## src/rtl/cpu19_pkg.sv

```systemverilog
// Shared definitions for the cpu19 core: datapath width and the load/store
// unit state encoding.
package cpu19_pkg;

    localparam int DATA_W = 16;

    localparam logic [1:0] LSU_IDLE = 2'd0;
    localparam logic [1:0] LSU_REQ  = 2'd1;
    localparam logic [1:0] LSU_DONE = 2'd2;

    typedef enum logic [1:0] {
        ST_IDLE = LSU_IDLE,
        ST_REQ  = LSU_REQ,
        ST_DONE = LSU_DONE
    } lsu_state_e;

endpackage

```

## src/rtl/lsu_timeout_counter.sv

```systemverilog
// Wait counter for the load/store unit: cleared at issue, counts request
// cycles, and flags the request cycle that exhausts the timeout budget.
module lsu_timeout_counter #(
    parameter int TIMEOUT_CYCLES = 15
) (
    input  logic clk_in,
    input  logic rst_in,
    input  logic clear_in,
    input  logic inc_in,
    output logic expired_out
);

    localparam int CNT_W = $clog2(TIMEOUT_CYCLES + 1);
    localparam logic [CNT_W-1:0] LAST = CNT_W'(TIMEOUT_CYCLES - 1);

    logic [CNT_W-1:0] count_d;
    logic [CNT_W-1:0] count_q;

    // NOTE: every variable gets its default first so no path leaves it
    // unassigned; a missing default here would infer a latch.
    always_comb begin
        count_d = count_q;
        if (clear_in) begin
            count_d = '0;
        end else if (inc_in) begin
            count_d = count_q + CNT_W'(1);
        end
    end

    // NOTE: state registers use non-blocking assignments so every flop
    // samples pre-edge values regardless of process ordering.
    always_ff @(posedge clk_in or negedge rst_in) begin
        if (!rst_in) begin
            count_q <= '0;
        end else begin
            count_q <= count_d;
        end
    end

    // Count holds the number of completed request cycles, so the T-th
    // request cycle is the one that sees LAST.
    assign expired_out = inc_in && (count_q == LAST);

endmodule

```

## src/rtl/load_store_unit.sv

```systemverilog
// Memory-access stage: runs one req/ack transaction per load or store,
// stalls the pipeline meanwhile, and aborts with a sticky error on timeout.
module load_store_unit #(
    parameter int DATA_W         = cpu19_pkg::DATA_W,
    parameter int TIMEOUT_CYCLES = 15
) (
    input  logic              clk_in,
    input  logic              rst_in,
    input  logic              ls_valid_in,
    input  logic              ls_wr_in,
    input  logic [DATA_W-1:0] addr_in,
    input  logic [DATA_W-1:0] st_data_in,
    output logic              stall_out,
    output logic              ls_done_out,
    output logic [DATA_W-1:0] ld_data_out,
    output logic              err_out,
    output logic              mem_req_out,
    output logic              mem_we_out,
    output logic [DATA_W-1:0] mem_addr_out,
    output logic [DATA_W-1:0] mem_wdata_out,
    input  logic              mem_ack_in,
    input  logic [DATA_W-1:0] mem_rdata_in
);

    import cpu19_pkg::*;

    lsu_state_e        state_d,     state_q;
    logic              mem_we_d,    mem_we_q;
    logic [DATA_W-1:0] mem_addr_d,  mem_addr_q;
    logic [DATA_W-1:0] mem_wdata_d, mem_wdata_q;
    logic [DATA_W-1:0] ld_data_d,   ld_data_q;
    logic              err_d,       err_q;

    logic cnt_clear;
    logic cnt_inc;
    logic cnt_expired;

    lsu_timeout_counter #(
        .TIMEOUT_CYCLES(TIMEOUT_CYCLES)
    ) u_timeout (
        .clk_in     (clk_in),
        .rst_in     (rst_in),
        .clear_in   (cnt_clear),
        .inc_in     (cnt_inc),
        .expired_out(cnt_expired)
    );

    always_comb begin
        state_d     = state_q;
        mem_we_d    = mem_we_q;
        mem_addr_d  = mem_addr_q;
        mem_wdata_d = mem_wdata_q;
        ld_data_d   = ld_data_q;
        err_d       = err_q;
        cnt_clear   = 1'b0;
        cnt_inc     = 1'b0;

        unique case (state_q)
            ST_IDLE: begin
                if (ls_valid_in) begin
                    mem_we_d    = ls_wr_in;
                    mem_addr_d  = addr_in;
                    mem_wdata_d = st_data_in;
                    cnt_clear   = 1'b1;
                    state_d     = ST_REQ;
                end
            end
            ST_REQ: begin
                cnt_inc = 1'b1;
                // Ack is tested first so a last-cycle ack beats the timeout.
                if (mem_ack_in) begin
                    if (!mem_we_q) ld_data_d = mem_rdata_in;
                    state_d = ST_DONE;
                end else if (cnt_expired) begin
                    if (!mem_we_q) ld_data_d = '0;
                    err_d   = 1'b1;
                    state_d = ST_DONE;
                end
            end
            // DONE never looks at ls_valid_in: it still shows the op just finished.
            ST_DONE: state_d = ST_IDLE;
            default: state_d = ST_IDLE;
        endcase
    end

    always_ff @(posedge clk_in or negedge rst_in) begin
        if (!rst_in) begin
            state_q     <= ST_IDLE;
            mem_we_q    <= 1'b0;
            mem_addr_q  <= '0;
            mem_wdata_q <= '0;
            ld_data_q   <= '0;
            err_q       <= 1'b0;
        end else begin
            state_q     <= state_d;
            mem_we_q    <= mem_we_d;
            mem_addr_q  <= mem_addr_d;
            mem_wdata_q <= mem_wdata_d;
            ld_data_q   <= ld_data_d;
            err_q       <= err_d;
        end
    end

    assign mem_req_out   = (state_q == ST_REQ);
    assign ls_done_out   = (state_q == ST_DONE);
    assign stall_out     = ((state_q == ST_IDLE) && ls_valid_in) || (state_q == ST_REQ);
    assign mem_we_out    = mem_we_q;
    assign mem_addr_out  = mem_addr_q;
    assign mem_wdata_out = mem_wdata_q;
    assign ld_data_out   = ld_data_q;
    assign err_out       = err_q;

endmodule

```

## config.mk

```make
export PLATFORM = ihp-sg13g2
export DESIGN_NAME = load_store_unit
export DESIGN_NICKNAME = d
export VERILOG_FILES = /design/src/rtl/cpu19_pkg.sv /design/src/rtl/lsu_timeout_counter.sv /design/src/rtl/load_store_unit.sv
export SDC_FILE = /design/constraint.sdc
export NUM_CORES = 1
export LEC_CHECK = 0
export ABC_CLOCK_PERIOD_IN_PS = 1150
export BUFFER_PORTS_ARGS = -buffer_cell sg13g2_buf_2
export CAP_MARGIN = 20
export CORE_ASPECT_RATIO = 0.6
export CORE_UTILIZATION = 40
export CTS_CLUSTER_DIAMETER = 50
export DETAILED_ROUTE_END_ITERATION = 16
export GPL_TIMING_DRIVEN = 0
export HOLD_SLACK_MARGIN = 0.15
export PLACE_DENSITY_LB_ADDON = 0.3
export SYNTH_ARGS = -nofsm -noshare
export SYNTH_HDL_FRONTEND = slang
export SYNTH_SLANG_ARGS = --single-unit
export TNS_END_PERCENT = 5
```

## constraint.sdc

```tcl
create_clock -name clk_in -period 1.15 [get_ports clk_in]
set_clock_uncertainty 0.05 [all_clocks]
set_input_delay 0.23 -clock clk_in [delete_from_list [all_inputs] [get_ports clk_in]]
set_output_delay 0.23 -clock clk_in [all_outputs]
set_load 0.005 [all_outputs]
```

; Word-level counts from Yosys, hierarchy flattened
; Cells that the tools add are included.
[word_totals]
regBits = 56
latchBits = 0
ram_bits = 0
romBits = 0
inputBits = 53
out_inout_bits = 53
elab_cells = 38
n_memories = 0
[op_classes]
n_addsub = 1
mul = 0
div = 0
magnitude_cmp = 0
eq_ne = 5
shift = 0
muxes = 13
bitwise_logic = 2
reduce_logical = 10
[ops]
columns = operator, count
row1 = 2-to-1 mux 16 bit, 4
row2 = 2-to-1 mux 4 bit, 2
row3 = 2-to-1 mux 2 bit, 3
row4 = AND reduction 3 bit, 2
row5 = adder 4 x 1 -> 4 bit (second input constant), 1
row6 = == test 4 bit (second input constant), 1
row7 = one-hot mux 2 bit (2 select lines), 1
row8 = AND reduction 2 bit, 2
row9 = nonzero test 2 bit, 2
row10 = 2-to-1 mux 1 bit, 3
row11 = inequality test 3 x 1 -> 1 bit (second input constant), 1
row12 = == test 2 x 1 -> 1 bit (second input constant), 1
row13 = == test 2 bit (second input constant), 1
row14 = logical AND 1 bit, 2
row15 = zero test 2 bit, 1
row16 = inequality test 2 bit (second input constant), 1
row17 = inverter 1 bit, 2
row18 = logical OR 1 bit, 1

; Longest topological paths before layout
; Gate-level depths: netlist of the first run.
[logic_depth]
word_depth = 6
ltp_mapped = 7
depth_no_buf = 5

; Hierarchy
; Synthesis of the first run repeated with hierarchy kept, for this count alone.
[unflattened]
hier_cells = 154
area_unflattened_um2 = 4138.6
[modules_own_cells]
columns = module, instances, cells_each, area_each_um2, seq_area_each_um2
row1 = load_store_unit, 1, 137, 3810.2, 2547.4
row2 = lsu_timeout_counter, 1, 17, 328.4, 196.0

; Worst setup path after synthesis of the first run
; Ideal clock, no wire load.
[synth_timing]
path_type = flip-flop to flip-flop
from = register u_timeout.count_q[0]
to = register ld_data_q[0], in the netlist ld_data_out[0]
setup_ns = 0.119
arrival_ns = 0.793
required_ns = 0.981
slack_ns = 0.188
path_stages_with_launch = 7
path_buffers = 2
synth_period_minus_slack_ns = 0.962
path_cell_list = dfrbpq_1 -> inv_1 -> nand4_1 -> a21o_1 -> buf_4 -> buf_8 -> a21o_1
[synth_between]
elab_chain_cells = 4
[synth_lines]
columns = element, line_no
row1 = "start, declared", lsu_timeout_counter.sv:17  ; logic [CNT_W-1:0] count_q;
row2 = "start signal, assigned", lsu_timeout_counter.sv:36  ; count_q <= count_d;
row3 = == test 4 bit, lsu_timeout_counter.sv:42  ; assign expired_out = inc_in && (count_q == LAST);
row4 = logical AND 1 bit, lsu_timeout_counter.sv:42
row5 = nonzero test 2 bit (no source line), -
row6 = AND reduction 3 bit (no source line), -
row7 = "end signal, assigned", load_store_unit.sv:99  ; ld_data_q <= ld_data_d;
row8 = "end, declared", load_store_unit.sv:31  ; logic [DATA_W-1:0] ld_data_d, ld_data_q;
; Every way passes these cells.
; A chain may end at the register's enable or synchronous reset.

; Worst setup path in the final report of the first run
[layout_timing]
from = register state_q[1]
to = register ld_data_q[8], in the netlist ld_data_out[8]
[layout_between]
elab_chain_cells = 5
[layout_lines]
columns = element, line_no
row1 = "start, declared", load_store_unit.sv:27  ; lsu_state_e state_d, state_q;
row2 = "start signal, assigned", load_store_unit.sv:95  ; state_q <= state_d;
row3 = == test 2 x 1 -> 1 bit (*), load_store_unit.sv:58  ; unique case (state_q)
row4 = 2-to-1 mux 1 bit, load_store_unit.sv:58
row5 = logical AND 1 bit, lsu_timeout_counter.sv:42
row6 = nonzero test 2 bit (no source line), -
row7 = AND reduction 3 bit (no source line) (*), -
; Every way passes the cells marked *; elsewhere a longest branch is shown, timed or not.

==> results of run 1 <==
sequential cells by signal, summed over array words and instances (netlist names):
register / flops
err_out: 1
mem_addr_out: 16
mem_we_out: 1
mem_wdata_out: 16
state_q: 2
ld_data_out: 16
u_timeout.count_q: 4
kinds of logic after synthesis:
group / Yosys count
DFF: 56
buffers and inverters: 14
AOI/OAI and AO/OA: 25
xor gates and xnor gates: 2
and+or+nand+nor: 29
muxes: 33
final cells by class:
cell class | count | share of cell area, %
Multi-Input combinational cell | 89 | 19.6
Clock buffer | 9 | 2.15
Inverter | 7 | 0.715
Sequential cell | 56 | 45.2
Buffer | 7 | 1.85
Timing Repair Buffer | 168 | 30.5
tightest hold or removal path, stage by stage:
cell and delay (ns):
buf_2 0.06, and2_1 0.07, a21o_1 0.07
through the flow:
| step | worst slack, ns | util [%] |
|---|---|---|
| after global routing | -0.0178 | 61.9 |
| after detailed placement | -0.184 | 52.2 |
| after global placement | -0.0662 | 51.2 |
| final | 0.0547 | 61.9 |
| after CTS | 0.00795 | 59.5 |
| after floorplan | 0.188 | - |
cell usage after synthesis (all sizes together):
cell type	count	share of area (%)
dfrbpq	56	67
inv	7	1.1
a21oi	1	0.22
nand4	1	0.27
buf	7	2.4
nor2	4	0.71
nor3	2	0.62
o21ai	4	0.89
and2	16	3.6
mux2	33	15
xor2	2	0.71
a21o	20	6.2
nand2b	2	0.58
nand2	2	0.36
nand3	2	0.44
metal layers:
layer / wire length, um / up-vias / track usage [%]
Metal1: - / 948 / -
Metal2: 5110 / 842 / 17.1
Metal3: 4490 / 10 / 11.3
Metal4: 71 / 0 / 0.125
Metal5: 0 / - / 0
power by group:
| part | switching [mW] | total (mW) | internal, mW |
|---|---|---|---|
| registers | 0.281 | 3.99 | 3.71 |
| logic | 0.573 | 1.61 | 1.04 |
| clock network | 0.392 | 0.680 | 0.289 |
| total | 1.25 | 6.28 | 5.04 |
timing repair:
item,4_1_cts,5_1_grt
resized for setup,8,7
endpoints found under the hold margin,34,11
pin swaps,2,3
setup buffers,2,2
endpoints found under the setup margin,30,37
hold buffers,34,11
worst max-delay path by stage:
stage,endpoint,slack (ns),cells after the start
4_1_cts,ld_data_out[8]$_DFFE_PN0P_,0.008,8
6_report,ld_data_out[8]$_DFFE_PN0P_,0.05,8
2_1_floorplan,ld_data_out[0]$_DFFE_PN0P_,0.19,6
3_3_place_gp,ld_data_out[0]$_DFFE_PN0P_,-0.07,1
3_5_place_dp,mem_wdata_out[4]$_DFFE_PN0P_,-0.18,7
5_1_grt,stall_out,-0.02,3
==> impl_metrics.yaml, run 1 <==
critical_path:
  cp_top_family: "buffers and inverters"
  r2r-start: "state_q[1]$_DFFE_PN0P_"
  reg2reg_to: "ld_data_out[8]$_DFFE_PN0P_"
  cp-end-kind: "flip-flop"
  cp_max_fo: 8
  critical_path.slowest_cell: "dfrbpq_2"
  r2r_slack_ns: 0.05
  critPathArrivalTime_ns: 1.17
  r2r_cells: 8
  crit_buf_inv: 4
  critPathLaunch: "state_q[1]$_DFFE_PN0P_"
  worstPathRequired_ns: 1.22
  crit_top_cell: "buf_8"
  crit_path_cell_trace: "nand2b_2, inv_4, nand2b_1, a21o_1, buf_8, buf_8, buf_8, a21o_1"
  max_stage_delay_ns: 0.20
  critPathLaunchType: "flip-flop"
  crit_type: "reg -> reg"
timing:
  slew_viol_final: 0
  fin_crit_ns: 1.10
  drv_fanout: 0
  setup_violations: 0
  setup_tns_ns: 0
  relSlewSlack_pct: 90.9
  fmax_ghz: 0.913
  worst_slew_pin_slew_ns: 0.229
  hold_slack_ns: 0.172
  finalHoldViolCount: 0
  timing.final.crit_share_pct: 95.2
  rsz0062_at_grt: "yes"
yosys:
  ys.warnings.count: 1
  synthCells: 159
  synth_compound_area_share_pct: 7.34
  ys_seq_elements: 56
  synth_comb_area_leader: "multiplexers"
  syn_area_per_cell_um2: 25.7
  ys_types: 20
  netlist_area_um2: 4080
  synth_xor_area_share_pct: 0.712
  seq_area_frac_synth_pct: 67.3
  synthSimpleGateAreaFrac_pct: 6.54
  synth_nets: 212
  synth_mux_area_share_pct: 14.7
global_routing:
  grt_pass1_wl_um: 13900
  grtUsageTotal_pct: 6.95
  antenna_found_initial: 0
  grt_max_degree: 9
  grt_overflow: 0
  grt_pass1_vias: 1977
clock_network:
  numCtsBuffers: 9
  cts-root-buf: "buf_4"
  path_clk_slew_ns: 0.05
  cts_tree: "built"
  clock_latency_ns: 0.23
  cts_buffer_depth: 2
  cts_sinks: 56
  cts_max_level: 3
die:
  tap_cells: 0
  initial_core_util_pct: 41.5
  core_area_um2: 9830
  die_h_um: 113
  io_pins: 106
  row_count: 20
  fp.dieW_um: 165
  die_area_um2: 18700
drt:
  viasPerCell: 5.36
  drt_iter0_drc: 92
  routed_wl_um: 9680
  vias: 1800
  drt_pass1_iterations: 4
  routedWlPerCell_um: 28.8
  ant_nets: 0
  drc: 0
cells_and_area:
  regArea_um2: 2750
  final_common_cell: "buf_2"
  n_antenna_cell: 0
  drive_gt1_share_pct: 39.3
  fin_nets: 391
  num-fill-cells: 476
  syn_to_final_growth_pct: 49.2
  finalNonFillerCells: 336
  multi_input_area_um2: 1190
  final_cell_mix: "buf_2, dfrbpq_1, dlygate4sd3_1"
  postLayoutCellArea_um2: 6090
outcome:
  status: "finished clean"
worst_hold_path:
  worstHoldPathCells: 3
  holdPathEnd: "ld_data_out[9]$_DFFE_PN0P_"
  min_path_type: "in -> reg"
  min_from: "mem_rdata_in[9]"
placed_design:
  place_area_um2: 5130
  dp_hpwl_um: 6780
  dpl.cell_count: 278
  port_buffers: 105
  gp_routability_congestion: 0.556
pwr:
  p_per_area_nw_per_um2: 1030
  total_power_mw: 6.28
  vdd_ir_drop_max_mv: 9.95
  p_leak_nw: 290
job:
  cap_violations: 0
Note: power is estimated with default switching activity, not from simulation.
==> run 2: changes to the inputs <==
--- a/config.mk
+++ b/config.mk
@@ -9,8 +9,7 @@
 export BUFFER_PORTS_ARGS = -buffer_cell sg13g2_buf_2
 export CAP_MARGIN = 20
 export CORE_ASPECT_RATIO = 0.6
-export CORE_UTILIZATION = 40
-export CTS_CLUSTER_DIAMETER = 50
+export CORE_UTILIZATION = 23
 export DETAILED_ROUTE_END_ITERATION = 16
 export GPL_TIMING_DRIVEN = 0
 export HOLD_SLACK_MARGIN = 0.15
==> constraint.sdc (replaced) <==
create_clock -name clk_in -period 1.15 [get_ports clk_in]
set_clock_uncertainty 0.05 [all_clocks]
set_input_delay 0.23 -clock clk_in [delete_from_list [all_inputs] [get_ports clk_in]]
set_output_delay 0.23 -clock clk_in [all_outputs]
set_load 0.1 [all_outputs]
==> impl_metrics.yaml, run 2 (same netlist as run 1, synthesis figures left out) <==
drt:
  wl_metal3_um: 4830
  drc: 0
  viasPerCell: 5.44
  drt_iter0_drc: 30
  vias: 1615
  drt_pass1_iterations: 2
  wl_metal2_um: 4300
  routed_wl_um: 9140
  ant_nets: 0
  wl_metal4_um: 3
  routedWlPerCell_um: 30.8
critical_path:
  critPathArrivalTime_ns: 1.10
  worstPathRequired_ns: 1.16
  max_stage_delay_ns: 0.19
  cp-end-kind: "flip-flop"
  r2r_cells: 8
  r2r-start: "state_q[1]$_DFFE_PN0P_"
  crit_type: "reg -> reg"
  critical_path.slowest_cell: "dfrbpq_2"
  r2r_slack_ns: 0.07
  critPathLaunchType: "flip-flop"
  reg2reg_to: "ld_data_out[8]$_DFFE_PN0P_"
  crit_path_cell_trace: "nand2b_2, inv_4, nand2b_1, a21o_1, buf_8, buf_16, buf_16, a21o_1"
  cp_max_fo: 8
placed_design:
  dpl.cell_count: 278
  port_buffers: 105
  dp_hpwl_um: 7220
  place_area_um2: 5130
  dp_slack_ns: -0.273
  gp_routability_congestion: 0.535
timing:
  fmax_ghz: 0.922
  worst_slew_pin_slew_ns: 0.250
  setup_violations: 0
  timing.final.crit_share_pct: 94.3
  fin_crit_ns: 1.08
  finalHoldViolCount: 0
  rsz0062_at_grt: "yes"
  worst_slack_ns: 0.0654
  slew_viol_final: 0
  relSlewSlack_pct: 90.0
  drv_fanout: 0
pwr:
  p_leak_nw: 741
  p_per_area_nw_per_um2: 1670
  total_power_mw: 9.22
  vdd_ir_drop_max_mv: 16.2
clock_network:
  cts-root-buf: "buf_8"
  numCtsBuffers: 9
  clock_latency_ns: 0.18
  holdBufCountCts: 0
  path_clk_slew_ns: 0.03
  cts_buffer_depth: 2
  cts_sinks: 56
  cts_max_level: 3
  cts_tree: "built"
global_routing:
  grt_pass1_wl_um: 13800
  grt_max_degree: 9
  grtUsageTotal_pct: 4.45
  grt_pass1_vias: 1931
  antenna_found_initial: 0
  grt_overflow: 0
die:
  io_pins: 106
  die_h_um: 138
  initial_core_util_pct: 24.2
  die_area_um2: 28600
  row_count: 26
  core_area_um2: 16800
  tap_cells: 0
  fp.dieW_um: 207
cells_and_area:
  syn_to_final_growth_pct: 35.6
  final_cell_mix: "buf_2, dfrbpq_1, mux2_1"
  finalNonFillerCells: 297
  drive_gt1_share_pct: 44.4
  final_common_cell: "buf_2"
  n_antenna_cell: 0
  fin_nets: 352
  fin_util_pct: 32.8
  postLayoutCellArea_um2: 5530
job:
  cap_violations: 0
worst_hold_path:
  min_path_type: "in -> reg"
  holdPathEnd: "mem_wdata_out[4]$_DFFE_PN0P_"
  worstHoldPathCells: 2
  min_from: "st_data_in[4]"
outcome:
  status: "finished clean"
==> run 2: changes by cell type in the layout (fill, tap and decap cells not counted), moves of 2 or more <==
cell	change
buf_4	-8
dlygate4sd3_1	-45
buf_16	+2
buf_8	+7
buf_1	+6
==> run 2: worst max path at each step <==
| stage | cells past startpoint | startpoint | endpoint |
|---|---|---|---|
| floorplan | 5 | mem_we_out$_DFFE_PN0P_ | ld_data_out[0]$_DFFE_PN0P_ |
| global placement | 1 | rst_in | mem_wdata_out[2]$_DFFE_PN0P_ |
| detailed placement | 7 | ls_valid_in | mem_addr_out[6]$_DFFE_PN0P_ |
| CTS | 8 | state_q[1]$_DFFE_PN0P_ | ld_data_out[7]$_DFFE_PN0P_ |
| global route | 3 | state_q[0]$_DFFE_PN0P_ | stall_out |
| finish | 8 | state_q[1]$_DFFE_PN0P_ | ld_data_out[8]$_DFFE_PN0P_ |
==> run 2: layout make-up <==
| type | instances | area [um2] |
|---|---|---|
| inverters | 7 | 43.5 |
| flip-flops and latches | 56 | 2750 |
| fillers | 1104 | 11300 |
| clock buffers | 9 | 212 |
| multi-input cells | 89 | 1200 |
| plain buffers | 7 | 134 |
| repair buffers | 129 | 1190 |
==> run 2: layer usage <==
metal | part of all wire (%) | global-route usage [%] | up-vias
Metal1 | - | - | 872
Metal2 | 47 | 9.24 | 741
Metal3 | 53 | 8.56 | 2
Metal4 | 0.033 | 0 | 0
Metal5 | 0 | 0 | -
==> run 2: what timing repair did <==
item,4_1_cts,5_1_grt
pin swaps,3,4
setup endpoints to repair,34,33
resized for setup,9,9
setup buffers,6,4
hold endpoints to repair,0,0
==> run 2: stage by stage <==
stage | hold slack (ns) | setup TNS, ns
2_1_floorplan | 0.233 | 0
3_3_place_gp | 0.233 | -7.44
3_5_place_dp | 0.244 | -9.31
4_1_cts | 0.169 | 0
5_1_grt | 0.165 | -0.0146
6_report | 0.186 | 0
==> run 2: power breakdown <==
group,internal (mW),switching [mW]
clock network,0.577,0.474
registers,3.72,0.270
logic,1.03,3.15
==> run 2: worst max-delay path: cells and delay by family, from the launching register on <==
| kind | cells | cell delay (ns) |
|---|---|---|
| compound gates | 2 | 0.23 |
| flops | 1 | 0.19 |
| simple gates | 2 | 0.22 |
| buf+inv | 4 | 0.28 |
==> run 3: changes to the inputs <==
--- a/config.mk
+++ b/config.mk
@@ -14,6 +14,7 @@
 export GPL_TIMING_DRIVEN = 0
 export HOLD_SLACK_MARGIN = 0.15
 export PLACE_DENSITY_LB_ADDON = 0.3
+export SETUP_SLACK_MARGIN = 0.5
 export SYNTH_ARGS = -nofsm -noshare
 export SYNTH_HDL_FRONTEND = slang
 export SYNTH_SLANG_ARGS = --single-unit
==> impl_metrics.yaml, run 3 (same netlist as run 1, synthesis figures left out) <==
clock_network:
  path_clk_slew_ns: 0.03
  cts_tree: "built"
  cts-root-buf: "buf_8"
  cts_sinks: 56
  numCtsBuffers: 9
  holdBufCountCts: 0
  cts_buffer_depth: 2
  cts_max_level: 3
  clock_latency_ns: 0.18
pwr:
  switching_share_pct: 41.8
  p_int_mw: 5.50
  p_leak_nw: 729
  power.switching_mw: 3.94
  p_per_area_nw_per_um2: 1630
  combinationalPowerShare_pct: 45.7
  p_clk_share_pct: 12.1
  vdd_ir_drop_max_mv: 12.2
  pwr-share-seq_pct: 42.2
  total_power_mw: 9.45
drt:
  routedWlPerCell_um: 30.7
  routed_wl_um: 9570
  drt_pass1_iterations: 3
  viasPerCell: 5.25
  drc: 0
  drt_iter0_drc: 43
  vias: 1638
  ant_nets: 0
timing:
  finalHoldViolCount: 0
  timing.final.crit_share_pct: 95.3
  fin_crit_ns: 1.10
  worst_slew_pin_slew_ns: 0.244
  fmax_ghz: 0.913
  relSlewSlack_pct: 90.3
  slew_viol_final: 0
  worst_slack_ns: 0.0544
  setup_violations: 0
  drv_fanout: 0
  setup_tns_ns: 0
  rsz0062_at_grt: "yes"
cells_and_area:
  finalNonFillerCells: 312
  syn_to_final_growth_pct: 42.1
  fin_util_pct: 34.4
  n_antenna_cell: 0
  final_common_cell: "buf_2"
  drive_gt1_share_pct: 44.2
  fin_nets: 360
  final_cell_mix: "buf_2, dfrbpq_1, mux2_1"
  num-fill-cells: 1095
outcome:
  status: "finished clean"
die:
  fp.dieW_um: 207
  core_area_um2: 16800
  die_h_um: 138
  row_count: 26
  initial_core_util_pct: 24.2
  tap_cells: 0
  io_pins: 106
  die_area_um2: 28600
placed_design:
  dpl.cell_count: 279
  port_buffers: 105
  dp_hpwl_um: 7460
  dp_slack_ns: -0.261
  gp_routability_congestion: 0.520
global_routing:
  grt_pass1_wl_um: 14100
  grt_overflow: 0
  grtUsageTotal_pct: 4.59
  antenna_found_initial: 0
  grt_pass1_vias: 1903
  grt_max_degree: 9
critical_path:
  critPathLaunchType: "flip-flop"
  cp-end-kind: "flip-flop"
  cp_max_fo: 8
  crit_type: "reg -> reg"
  critical_path.slowest_cell: "dfrbpq_2"
  crit_path_cell_trace: "nand2b_2, inv_8, nand2b_1, a21o_1, buf_8, buf_16, buf_16, a21o_1"
  worstPathRequired_ns: 1.17
  critPathArrivalTime_ns: 1.11
  max_stage_delay_ns: 0.18
job:
  cap_violations: 0
worst_hold_path:
  min_path_type: "in -> reg"
[run 3: changes by cell type in the layout (fill, tap and decap cells not counted), moves of 3 or more]
cell	delta
buf_16	+3
buf_1	+12
buf_8	+3
buf_4	-3
[run 3: worst max-delay path, delay by kind of cell, from the launching register on]
kind                   cells  cell delay (ns)
buffers and inverters      4             0.26
and+or+nand+nor            2             0.25
AOI/OAI and AO/OA          2             0.23
DFF                        1             0.18
[run 3: layer usage]
layer | wire length [um] | global-route usage, % | vias to the layer above
Metal2 | 4740 | 9.76 | 747
Metal1 | - | - | 891
Metal3 | 4830 | 8.66 | 0
Metal4 | 0 | 0 | 0
Metal5 | 0 | 0 | -
[run 3: cell type report]
type	count	area [um2]	area share, %
plain buffers	7	180	3.10
repair buffers	137	1350	23.3
flip-flops and latches	56	2750	47.4
clock buffers	16	263	4.54
inverters	7	52.6	0.908
multi-input cells	89	1200	20.8
[run 3: final timing paths]
path / startpoint / endpoint / slack [ns] / cells after the start
min in group asynchronous: rst_in / mem_wdata_out[15]$_DFFE_PN0P_ / 0.46 / 3
max in group asynchronous: rst_in / mem_wdata_out[2]$_DFFE_PN0P_ / 0.18 / 5
worst max register to register: state_q[1]$_DFFE_PN0P_ / ld_data_out[6]$_DFFE_PN0P_ / 0.05 / 8
worst min-delay path: addr_in[1] / mem_addr_out[1]$_DFFE_PN0P_ / 0.18 / 2
worst max-delay path: state_q[1]$_DFFE_PN0P_ / ld_data_out[6]$_DFFE_PN0P_ / 0.05 / 8
worst min register to register: err_out$_DFFE_PN0P_ / err_out$_DFFE_PN0P_ / 0.24 / 1
[run 3: per-stage QoR]
stage	instance area (um2)	hold WS [ns]
final	5800	0.182
after global routing	5800	0.160
after CTS	5650	0.167
after detailed placement	5150	0.239
after global placement	5040	0.225
after floorplan	4090	0.233
[run 3: repair_timing]
item,4_1_cts,5_1_grt
pin swaps,12,1
gates resized for setup,23,11
endpoints found under the setup margin,158,164
gates cloned,0,0
setup buffers,11,6
[run 3: power by group through the flow]
stage               Combinational [mW]  Clock, mW  Sequential (mW)
floorplan                        0.741          0             6.51
global placement                  4.10          0             4.01
detailed placement                4.15          0             4.00
CTS                               4.27       1.19             4.00
global route                      4.47       1.27             4.08
finish                            4.31       1.14             3.99
